**src/rtl/clk_display_mux.sv**
```systemverilog
// clk_display_mux: converts binary minutes/seconds to BCD by double-dabble and
// scans them onto a 4-digit active-low seven-segment display.
module clk_display_mux #(
   parameter int REFRESH_DIV = 100000
) (
   input  logic       clk,
   input  logic       reset,
   input  logic [5:0] seconds_in,
   input  logic [5:0] minutes_in,
   output logic [6:0] seg_out,
   output logic [3:0] an_out,
   output logic       dp_out,
   output logic       conv_busy
);
   localparam int CW = $clog2(REFRESH_DIV);
   typedef enum logic [1:0] {IDLE, SHIFT, LOAD} state_t;
   state_t state_q, state_d;
   logic [5:0] sec_q, min_q;
   logic [11:0] last_conv_q, last_conv_d;
   logic [13:0] ss_q, ss_d, ms_q, ms_d;
   logic [2:0] it_q, it_d;
   logic [3:0][3:0] dig_q, dig_d;
   logic [CW-1:0] cnt_q, cnt_d;
   logic [1:0] idx_q, idx_d;
   logic [6:0] seg_d;
   logic [3:0] an_d;
   logic dp_d;
   logic wrap;
   // shift word is {tens, ones, binary}; one adjust-then-shift iteration
   function automatic logic [13:0] dabble(input logic [13:0] v);
      logic [3:0] t, o;
      t = v[13:10] >= 4'd5 ? v[13:10] + 4'd3 : v[13:10];
      o = v[9:6] >= 4'd5 ? v[9:6] + 4'd3 : v[9:6];
      return {t, o, v[5:0]} << 1;
   endfunction
   function automatic logic [6:0] enc(input logic [3:0] d);
      case (d)
         4'd0: return 7'b1000000;
         4'd1: return 7'b1111001;
         4'd2: return 7'b0100100;
         4'd3: return 7'b0110000;
         4'd4: return 7'b0011001;
         4'd5: return 7'b0010010;
         4'd6: return 7'b0000010;
         4'd7: return 7'b1111000;
         4'd8: return 7'b0000000;
         4'd9: return 7'b0010000;
         default: return 7'b1111111;
      endcase
   endfunction
   always_ff @(posedge clk) begin
      if (reset) begin
         state_q     <= IDLE;
         sec_q       <= '0;
         min_q       <= '0;
         last_conv_q <= '0;
         ss_q        <= '0;
         ms_q        <= '0;
         it_q        <= '0;
         dig_q       <= '0;
         cnt_q       <= '0;
         idx_q       <= '0;
         seg_out     <= 7'b1111111;
         an_out      <= 4'b1111;
         dp_out      <= 1'b1;
      end else begin
         state_q     <= state_d;
         sec_q       <= seconds_in;
         min_q       <= minutes_in;
         last_conv_q <= last_conv_d;
         ss_q        <= ss_d;
         ms_q        <= ms_d;
         it_q        <= it_d;
         dig_q       <= dig_d;
         cnt_q       <= cnt_d;
         idx_q       <= idx_d;
         seg_out     <= seg_d;
         an_out      <= an_d;
         dp_out      <= dp_d;
      end
   end
   always_comb begin
      state_d     = state_q;
      last_conv_d = last_conv_q;
      ss_d        = ss_q;
      ms_d        = ms_q;
      it_d        = it_q;
      dig_d       = dig_q;
      case (state_q)
         IDLE: if ({min_q, sec_q} != last_conv_q) begin
            last_conv_d = {min_q, sec_q};
            ss_d        = {8'd0, sec_q};
            ms_d        = {8'd0, min_q};
            it_d        = '0;
            state_d     = SHIFT;
         end
         SHIFT: begin
            ss_d    = dabble(ss_q);
            ms_d    = dabble(ms_q);
            it_d    = it_q + 3'd1;
            state_d = it_q == 3'd5 ? LOAD : SHIFT;
         end
         LOAD: begin
            dig_d   = {ms_q[13:10], ms_q[9:6], ss_q[13:10], ss_q[9:6]};
            state_d = IDLE;
         end
         default: state_d = IDLE;
      endcase
   end
   always_comb begin
      conv_busy = state_q != IDLE;
      wrap      = cnt_q == CW'(REFRESH_DIV - 1);
      cnt_d     = wrap ? '0 : cnt_q + CW'(1);
      idx_d     = wrap ? idx_q + 2'd1 : idx_q;
      seg_d     = enc(dig_q[idx_q]);
      an_d      = ~(4'b0001 << idx_q);
      dp_d      = idx_q != 2'd2;
   end
endmodule

```
**config.mk**
```make
export PLATFORM = asap7
export DESIGN_NAME = clk_display_mux
export DESIGN_NICKNAME = d
export VERILOG_FILES = /design/src/rtl/clk_display_mux.sv
export SDC_FILE = /design/constraint.sdc
export NUM_CORES = 1
export LEC_CHECK = 0
export BUFFER_PORTS_ARGS = -buffer_cell BUFx4_ASAP7_75t_R
export CELL_PAD_IN_SITES_DETAIL_PLACEMENT = 1
export CELL_PAD_IN_SITES_GLOBAL_PLACEMENT = 1
export CORE_AREA = 0.5 0.5 15.4 11.9
export CORNER = WC
export CTS_CLUSTER_DIAMETER = 15
export CTS_CLUSTER_SIZE = 12
export DETAILED_ROUTE_END_ITERATION = 12
export DIE_AREA = 0 0 15.9 12.4
export GPL_ROUTABILITY_DRIVEN = 0
export PLACE_DENSITY = 0.9
export SLEW_MARGIN = 20
export SYNTH_ARGS = -nofsm -noshare
export SYNTH_HDL_FRONTEND = slang
export SYNTH_SLANG_ARGS = --single-unit
```
**constraint.sdc**
```tcl
# times in ps, capacitances in fF
create_clock -name clk -period 410 [get_ports clk]
set_input_delay 20.5 -clock clk [delete_from_list [all_inputs] [get_ports clk]]
set_output_delay 20.5 -clock clk [all_outputs]
set_load 5 [all_outputs]
```
==> flow_summary.yaml, run 1 <==
clocking:
  clk_latency_ps: 100
  cts.sinks: 103
  cts_tree: "built"
  numCtsBuffers: 9
  cts_root_buf: "BUFx4"
  clockBufferDepth: 2
  htreeDepth: 3
  clkTransAtPathRegs_ps: 48
logic_synthesis:
  synth_nets: 570
  yosys_warnings: 1
  syn_area_um2: 73.7
  ys_types: 35
  ys_ff_latch: 103
  async_flop_share_pct: 0
  syn_avg_cell_area_um2: 0.133
  ys.flop_type: "DFFHQNx1"
  synthCells: 556
  synth_seq_area_share_pct: 40.7
worst_setup_path:
  required_ps: 486
  arrival_ps: 494
  path_cells: "XOR2x2 > OR4x1 > OA31x2 > BUFx6f > OR3x1 > AOI21x1"
  worstSetupPathType: "reg2reg"
  path_max_fanout: 8
  worst-path-buf-inv: 1
  cpPeakStageDelay_ps: 93
  cp_slowest_cell: "DFFHQNx1"
  critPathCaptureType: "flop"
  cp_top_family: "simple AND/OR/NAND/NOR gates"
  start_kind: "flop"
cells_and_area:
  area_growth_pct: 13.8
  drive_gt1_share_pct: 39.2
  utilization_pct: 49.8
  fin_area_um2: 83.9
  antenna_cells: 0
  final_nets: 632
job:
  drv_cap: 0
pwr:
  power_density_mw_per_mm2: 5360
  peakVddDrop_v: 0.00232
  combPwrFrac_pct: 10.2
  p_leak_nw: 1100
  switching_share_pct: 23.5
  cell_internal_pwr_w: 0.000343
  p_clk_share_pct: 36.0
  p_switching_w: 0.000106
  p_seq_share_pct: 53.8
placed_design:
  io_buffer_count: 26
  dpl.hpwl_um: 939
  place_area_um2: 77.4
global_route:
  grt_pass1_wl_um: 2260
  grt_pass1_vias: 4807
  grt_max_degree: 30
  grt-ovfl-total: 0
  grt_use_total_pct: 8.96
floorplan:
  dieArea_um2: 197
  initial_core_util_pct: 43.8
  rows: 42
  num_io_pins: 27
  fp.dieW_um: 15.9
  die_h_um: 12.4
  core_um2: 168
timing:
  fin_ws_ps: -8.54
  setup_viol: 15
  fin_skew_ps: 9.08
  fin_crit_ps: 419
  fmax_mhz: 2390
  whs_ps: 7.58
  tightest_slew_ps: 182
  grt_setup_unrepaired: "yes"
  maxSlewHeadroom_pct: 43.1
  hold_viol: 0
  drv_slew: 0
  fin_crit_sh_pct: 102
routing:
  drt-pass1-iter-count: 4
  postRouteAntennaNets: 0
  drt-wirelength-per-cell_um: 2.02
  vias: 5003
  drc: 0
  wl_um: 1430
  drt-initial-drc-count: 116
  viasPerCell: 7.08
run_status:
  status: "complete, but fails checks"
  violations: "negative setup slack"
hold_path:
  hold_path.class: "in2reg"
-- layer usage --
layer	GRT usage (%)	vias to the layer above	routed length, um
M7	0	-	0
M6	0	0	0
M5	1.90	0	26
M4	2.64	37	115
M3	19.0	238	740
M2	19.8	2741	544
M1	-	1987	-
-- power by group through the flow --
stage / Combinational, W / Clock, W / Sequential (W)
6_report: 0.0000457 / 0.000162 / 0.000242
5_1_grt: 0.0000477 / 0.000170 / 0.000242
4_1_cts: 0.0000433 / 0.000163 / 0.000242
3_5_place_dp: 0.0000386 / 0 / 0.000252
3_3_place_gp: 0.0000380 / 0 / 0.000252
2_1_floorplan: 0.0000295 / 0 / 0.000252
-- flip-flops by register name (all words and copies together), names as in the netlist --
signal	count
an_out	4
cnt_q	17
dig_q	16
idx_q	2
it_q	3
last_conv_q	12
min_q	6
ms_q	14
sec_q	6
seg_out	7
ss_q	14
state_q	2
-- final timing paths --
check / start / endpoint / slack (ps) / cells after the start
setup reg to reg: min_q[3]$_SDFF_PP0_ / it_q[1]$_SDFFE_PP0P_ / -9 / 6
hold / removal: minutes_in[1] / min_q[1]$_SDFF_PP0_ / 8 / 4
hold reg to reg: ss_q[5]$_SDFFE_PP0P_ / ss_q[6]$_SDFFE_PP0P_ / 90 / 2
setup / recovery: min_q[3]$_SDFF_PP0_ / it_q[1]$_SDFFE_PP0P_ / -9 / 6
-- cell type report --
type	instances	area, um^2
clock buffers	12	2.00
clock inverters	4	0.350
fillers	1072	84.5
inverters	51	2.27
multi-input cells	337	36.9
flip-flops and latches	103	30.0
well taps	84	2.45
repair buffers	116	9.96
-- cell usage after synthesis, types with 2 or more instances --
cell type | n | share of area [%]
AND2x2 | 30 | 3.6
AND3x1 | 25 | 3.0
AND4x1 | 5 | 0.69
AO211x2 | 7 | 2.2
AO21x1 | 28 | 3.3
AO221x1 | 9 | 1.8
AO22x1 | 2 | 0.36
AO32x1 | 10 | 1.6
AO33x2 | 2 | 0.40
AOI211x1 | 14 | 3.3
AOI21x1 | 9 | 1.4
BUFx2 | 63 | 6.2
BUFx3 | 2 | 0.24
DFFHQNx1 | 103 | 41
INVx1 | 50 | 3.0
NAND2x1 | 56 | 6.6
NOR2x1 | 28 | 3.3
OA211x2 | 29 | 4.6
OAI21x1 | 9 | 1.4
OAI22x1 | 2 | 0.40
OR2x2 | 9 | 1.1
OR3x1 | 22 | 2.6
OR4x1 | 7 | 0.97
OR5x1 | 3 | 0.47
XNOR2x2 | 8 | 1.7
XOR2x2 | 15 | 3.3
-- layout by cell type, fill, tap and decap left out, types with 4 or more instances in the layout --
master and count:
AO21x1 28, XNOR2x2 8, INVx1 48, AO32x1 10
OAI21x1 9, AO221x1 9, AND4x1 4, XOR2x2 15
BUFx2 75, OR3x1 22, DFFHQNx1 103, OA211x2 29
AOI211x1 14, NOR2x1 26, OR4x1 7, BUFx4 37
AND2x2 30, AO211x2 7, BUFx3 6, AND3x1 25
AOI21x1 9, BUFx6f 5, NAND2x1 55, OR2x2 9
-- logic make-up after synthesis --
kind of cell    count (synthesis)  synth area share (%)
xor+xnor                       24                  5.24
compound gates                125                  21.6
flops                         103                  40.7
simple gates                  188                  22.9
buf+inv                       116                  9.51
-- timing repair --
item,CTS,global route
setup buffers,8,11
cloned,0,2
pin swaps,3,30
endpoints found under the setup margin,21,25
hold buffers,26,0
resized for setup,13,5
endpoints found under the hold margin,18,0
-- per-stage QoR --
| step | setup slack (ps) | total power [W] | setup TNS (ps) | instances |
|---|---|---|---|---|
| 2_1_floorplan | -31.5 | 0.000282 | -57.9 | 556 |
| 3_3_place_gp | -0.0309 | 0.000290 | -0.0309 | 644 |
| 3_5_place_dp | -9.86 | 0.000291 | -44.1 | 644 |
| 4_1_cts | -13.6 | 0.000448 | -16.4 | 694 |
| 5_1_grt | -16.8 | 0.000460 | -233 | 707 |
| 6_report | -8.54 | 0.000450 | -51.1 | 707 |
-- worst reg2reg max path, stage delays in order, from the launching register on --
cell and delay [ps]:
DFFHQNx1 93, XOR2x2 48, OR4x1 67, OA31x2 68
BUFx6f 49, OR3x1 50, AOI21x1 20
Note: power is estimated with default switching activity, not from simulation.
==> run 2, diff against run 1 <==
- CORE_AREA: 0.5 0.5 15.4 11.9 -> 0.5 0.5 15.3 11.8
- CTS_BUF_LIST: not set -> BUFx2_ASAP7_75t_R
- DIE_AREA: 0 0 15.9 12.4 -> 0 0 15.8 12.3
- PLACE_DENSITY: 0.9 -> 0.91
==> run 2 against run 1 <==
The flow still finishes with violations (negative setup slack); power decreased by 14%; via count is 2.2% higher; register-to-register slack worse by 15 ps; critical path depth is 1 higher; clock skew grew 8.0 ps; global-route usage is 0.23 points higher; sequential share of layout area grew 0.19 points; fmax fell by 3.5%; sequential power about the same; count of clock-buffer cells in the layout down 3; critical endpoint is now idx_q[0]$_SDFFE_PP0P_; largest cell class unchanged; largest power group unchanged.
==> flow_summary.yaml, run 2 (synthesis gave the netlist of run 1 again) <==
run_status:
  status: "complete, but fails checks"
  violations: "negative setup slack"
hold_path:
  hold_start: "seconds_in[4]"
  min_path_cells: 5
  hold_path.class: "in2reg"
  min_to: "sec_q[4]$_SDFF_PP0_"
clocking:
  numCtsBuffers: 9
  clk_latency_ps: 111
  clkTransAtPathRegs_ps: 80
  clockBufferDepth: 2
  htreeDepth: 3
  cts.sinks: 103
  cts_tree: "built"
  cts_root_buf: "BUFx2"
pwr:
  p_leak_nw: 1080
  peakVddDrop_v: 0.00195
  power_density_mw_per_mm2: 4640
  p_seq_share_pct: 62.6
  p_switching_w: 0.000101
  cell_internal_pwr_w: 0.000285
  combPwrFrac_pct: 12.4
  switching_share_pct: 26.1
  p_clk_share_pct: 25.0
routing:
  drc: 0
  drt-initial-drc-count: 179
  viasPerCell: 7.12
  drt-wirelength-per-cell_um: 2.11
  wl_um: 1520
  vias: 5114
  drt-pass1-iter-count: 4
  postRouteAntennaNets: 0
placed_design:
  placed_cells: 640
  dpl.hpwl_um: 932
  io_buffer_count: 26
worst_setup_path:
  path_max_fanout: 5
  required_ps: 499
  start_kind: "flop"
  rr_endpoint: "idx_q[0]$_SDFFE_PP0P_"
  rrSetupSlack_ps: -24
  reg2reg_depth: 7
  worstSetupPathType: "reg2reg"
  arrival_ps: 523
  reg2reg_from: "cnt_q[3]$_SDFF_PP0_"
  critPathCaptureType: "flop"
cells_and_area:
  antenna_cells: 0
  reg_top3: "cnt_q (17), dig_q (16)"
  drive_gt1_share_pct: 40.6
  final_common_cell: "DFFHQNx1"
  fin_cells: 718
  largest_reg_flops: 17
  mostFrequentLayoutCells: "102 x DFFHQNx1, 98 x BUFx2, 55 x NAND2x1, 48 x INVx1, 30 x AND2x2"
  final_nets: 646
  area_growth_pct: 13.3
  top_register: "cnt_q"
timing:
  fmax_mhz: 2300
  fin_crit_sh_pct: 106
  fin_crit_ps: 434
  drv_slew: 0
  whs_ps: 16.6
  hold_viol: 0
  fin_skew_ps: 17.1
  fin_ws_ps: -23.9
  maxSlewHeadroom_pct: 40.3
  tightest_slew_ps: 191
  grt_setup_unrepaired: "yes"
  setup_viol: 25
global_route:
  grt_use_total_pct: 9.19
  grt_max_degree: 44
  grt-ovfl-total: 0
  grt_pass1_wl_um: 2300
  grt_pass1_vias: 4833
floorplan:
  dieArea_um2: 194
  die_h_um: 12.3
  initial_core_util_pct: 45.2
  rows: 41
  num_io_pins: 27
  core_um2: 163
  fp.dieW_um: 15.8
job:
  drv_cap: 0
## run 2: layout make-up
type | count | area [um^2]
clock buffers | 9 | 0.656
clock inverters | 6 | 0.394
repair buffers | 130 | 10.9
well taps | 82 | 2.39
multi-input cells | 337 | 36.9
flip-flops and latches | 103 | 30.0
inverters | 51 | 2.27
fillers | 1051 | 79.7
## run 2: repair_timing
item / 4_1_cts / 5_1_grt
gates cloned: 0 / 3
hold endpoints to repair: 27 / 0
pin swaps: 5 / 30
setup buffers: 11 / 10
hold buffers: 39 / 0
resized for setup: 2 / 9
endpoints found under the setup margin: 25 / 40
## run 2: through the flow
step	cell area [um^2]	setup TNS (ps)	util (%)	power [W]	setup WS [ps]
floorplan	73.9	-57.9	-	0.000282	-31.5
global placement	77.5	-0.0177	47.5	0.000290	-0.0177
detailed placement	77.5	-57.7	47.5	0.000291	-10.4
CTS	82.4	-82.9	50.5	0.000385	-15.5
global route	83.5	-393	51.2	0.000398	-35.9
finish	83.5	-120	51.2	0.000388	-23.9
## run 2: worst max-delay path by stage
stage / from / endpoint / depth (start not counted)
floorplan: cnt_q[0]$_SDFF_PP0_ / cnt_q[16]$_SDFF_PP0_ / 6
global placement: cnt_q[4]$_SDFF_PP0_ / cnt_q[16]$_SDFF_PP0_ / 5
detailed placement: cnt_q[4]$_SDFF_PP0_ / cnt_q[10]$_SDFF_PP0_ / 6
CTS: cnt_q[0]$_SDFF_PP0_ / cnt_q[16]$_SDFF_PP0_ / 5
global route: cnt_q[3]$_SDFF_PP0_ / idx_q[0]$_SDFFE_PP0P_ / 7
finish: cnt_q[3]$_SDFF_PP0_ / idx_q[0]$_SDFFE_PP0P_ / 7
## run 2: power by group through the flow
stage | Clock (W) | Sequential, W | Combinational, W
3_5_place_dp | 0 | 0.000252 | 0.0000389
2_1_floorplan | 0 | 0.000252 | 0.0000295
5_1_grt | 0.000104 | 0.000243 | 0.0000503
3_3_place_gp | 0 | 0.000252 | 0.0000381
4_1_cts | 0.0000971 | 0.000242 | 0.0000455
6_report | 0.0000967 | 0.000243 | 0.0000482
## run 2: per-layer routing
metal	global-route usage (%)	up-vias	routed length [um]
M1	-	2014	-
M2	21.6	2817	578
M3	19.0	246	793
M4	2.19	37	115
M5	1.87	0	30
M6	0	0	0
M7	0	-	0
## run 2: critical path, stage by stage, from the launching register on
cell and delay (ps):
DFFHQNx1 97, OR5x1 94, BUFx2 49, INVx1 21, AND4x2 61, BUFx2 35
XNOR2x2 32, AND2x2 28
==> run 3, diff against run 2 <==
- CTS_BUF_LIST: BUFx2_ASAP7_75t_R -> BUFx4_ASAP7_75t_R BUFx8_ASAP7_75t_R
- SKIP_LAST_GASP: not set -> 1
==> run 3 against run 2 <==
The flow still finishes with violations (negative setup slack); clock skew shrank 8.0 ps; final cell count down 2.9%; count of clock-buffer cells in the layout increased by 4; hold slack lost 7.4 ps; first-iteration DRC count is 13% higher; via count fell by 3.0%; sequential share of layout area increased by 0.29 points; sequential power barely moved; die area did not move; global-route usage fell by 0.24 points; critical path depth decreased by 2; largest power group unchanged; highest routed layer unchanged.
==> flow_summary.yaml, run 3 (synthesis gave the netlist of run 1 again) <==
run_status:
  status: "complete, but fails checks"
  violations: "negative setup slack"
pwr:
  p_clk_share_pct: 31.6
  cell_internal_pwr_w: 0.000319
  power_density_mw_per_mm2: 5070
  switching_share_pct: 23.6
  p_seq_share_pct: 57.7
  p_leak_nw: 1080
  combPwrFrac_pct: 10.7
  peakVddDrop_v: 0.00245
  p_switching_w: 0.0000991
routing:
  wl_m2_um: 563
  viasPerCell: 7.12
  m3WireLength_um: 720
  wl_um: 1420
  drt-wirelength-per-cell_um: 2.03
  wl_m4_um: 106
  drt-pass1-iter-count: 3
  postRouteAntennaNets: 0
  vias: 4960
  drt-initial-drc-count: 202
  drc: 0
clocking:
  numCtsBuffers: 9
  htreeDepth: 3
  clkTransAtPathRegs_ps: 45
  cts_tree: "built"
  clk_latency_ps: 99
  cts_root_buf: "BUFx4"
  clockBufferDepth: 2
  cts.sinks: 103
timing:
  setup_viol: 7
  fin_crit_sh_pct: 103
  maxSlewHeadroom_pct: 43.8
  drv_slew: 0
  fmax_mhz: 2370
  tightest_slew_ps: 180
  fin_crit_ps: 422
  fin_skew_ps: 9.11
  grt_setup_unrepaired: "yes"
  hold_viol: 0
  fin_ws_ps: -11.9
cells_and_area:
  utilization_pct: 50.7
  top_register: "cnt_q"
  drive_gt1_share_pct: 38.4
  largest_reg_flops: 17
  antenna_cells: 0
  fin_cells: 697
  mostFrequentLayoutCells: "103 x DFFHQNx1, 69 x BUFx2, 55 x NAND2x1, 48 x INVx1, 35 x BUFx4"
  final_nets: 625
  area_growth_pct: 12.3
  final_common_cell: "DFFHQNx1"
  reg_top3: "cnt_q (17), dig_q (16)"
placed_design:
  placed_cells: 640
  io_buffer_count: 26
  dpl.hpwl_um: 932
worst_setup_path:
  worstSetupPathType: "reg2reg"
  start_kind: "flop"
  critPathCaptureType: "flop"
  path_max_fanout: 4
  arrival_ps: 502
  required_ps: 490
global_route:
  grt_use_total_pct: 8.95
  grt_pass1_vias: 4692
  grt_max_degree: 44
  grt_pass1_wl_um: 2220
  grt-ovfl-total: 0
job:
  drv_cap: 0
hold_path:
  hold_path.class: "in2reg"
floorplan:
  fp.dieW_um: 15.8
  core_um2: 163
  dieArea_um2: 194
  num_io_pins: 27
  initial_core_util_pct: 45.2
  rows: 41
  die_h_um: 12.3
-- run 3: critical path: stages (launching register included) --
cell,delay (ps)
DFFHQNx1,90
OR5x1,92
OR5x1,90
OR4x1,76
XNOR2x1,25
AND2x4,31
-- run 3: layout make-up --
class	count	area, um^2
sequential	103	30.0
clock buffer	13	1.62
timing repair buffer	109	9.46
multi-input combinational	337	36.9
inverter	51	2.27
clock inverter	2	0.160
fill	1034	80.4
tap	82	2.39
-- run 3: power groups by stage --
stage / Sequential [W] / Clock [W] / Combinational [W]
floorplan: 0.000252 / 0 / 0.0000295
global placement: 0.000252 / 0 / 0.0000381
detailed placement: 0.000252 / 0 / 0.0000389
CTS: 0.000242 / 0.000133 / 0.0000427
global route: 0.000243 / 0.000140 / 0.0000467
finish: 0.000242 / 0.000133 / 0.0000447
-- run 3: path summary, 6_finish.rpt --
| kind | cells after the start | end | from | slack [ps] |
|---|---|---|---|---|
| worst max register to register | 5 | cnt_q[16]$_SDFF_PP0_ | cnt_q[4]$_SDFF_PP0_ | -12 |
| worst max-delay path | 5 | cnt_q[16]$_SDFF_PP0_ | cnt_q[4]$_SDFF_PP0_ | -12 |
| worst min-delay path | 4 | sec_q[4]$_SDFF_PP0_ | seconds_in[4] | 9 |
| worst min register to register | 1 | last_conv_q[7]$_SDFFE_PP0P_ | last_conv_q[7]$_SDFFE_PP0P_ | 91 |
-- run 3: routing by layer --
metal	share of wire [%]	track usage [%]
M7	0	0
M6	0	0
M5	1.8	1.93
M4	7.5	2.73
M3	51	18.0
M2	40	21.0
-- run 3: repair_timing --
item	CTS	global route
pin swaps	4	4
hold buffers	26	1
endpoints found under the hold margin	21	9
setup buffers	2	12
resized for setup	2	5
endpoints found under the setup margin	13	28
gates cloned	0	1
-- run 3: through the flow --
step	hold WS (ps)	total power (W)	cell area, um^2	TNS (ps)	setup slack (ps)
finish	9.21	0.000419	82.8	-30.2	-11.9
global route	3.33	0.000429	82.8	-135	-20.4
CTS	4.12	0.000418	81.4	-67.3	-11.2
detailed placement	68.5	0.000291	77.5	-57.7	-10.4
global placement	68.2	0.000290	77.5	-0.0177	-0.0177
floorplan	30.1	0.000282	73.9	-57.9	-31.5
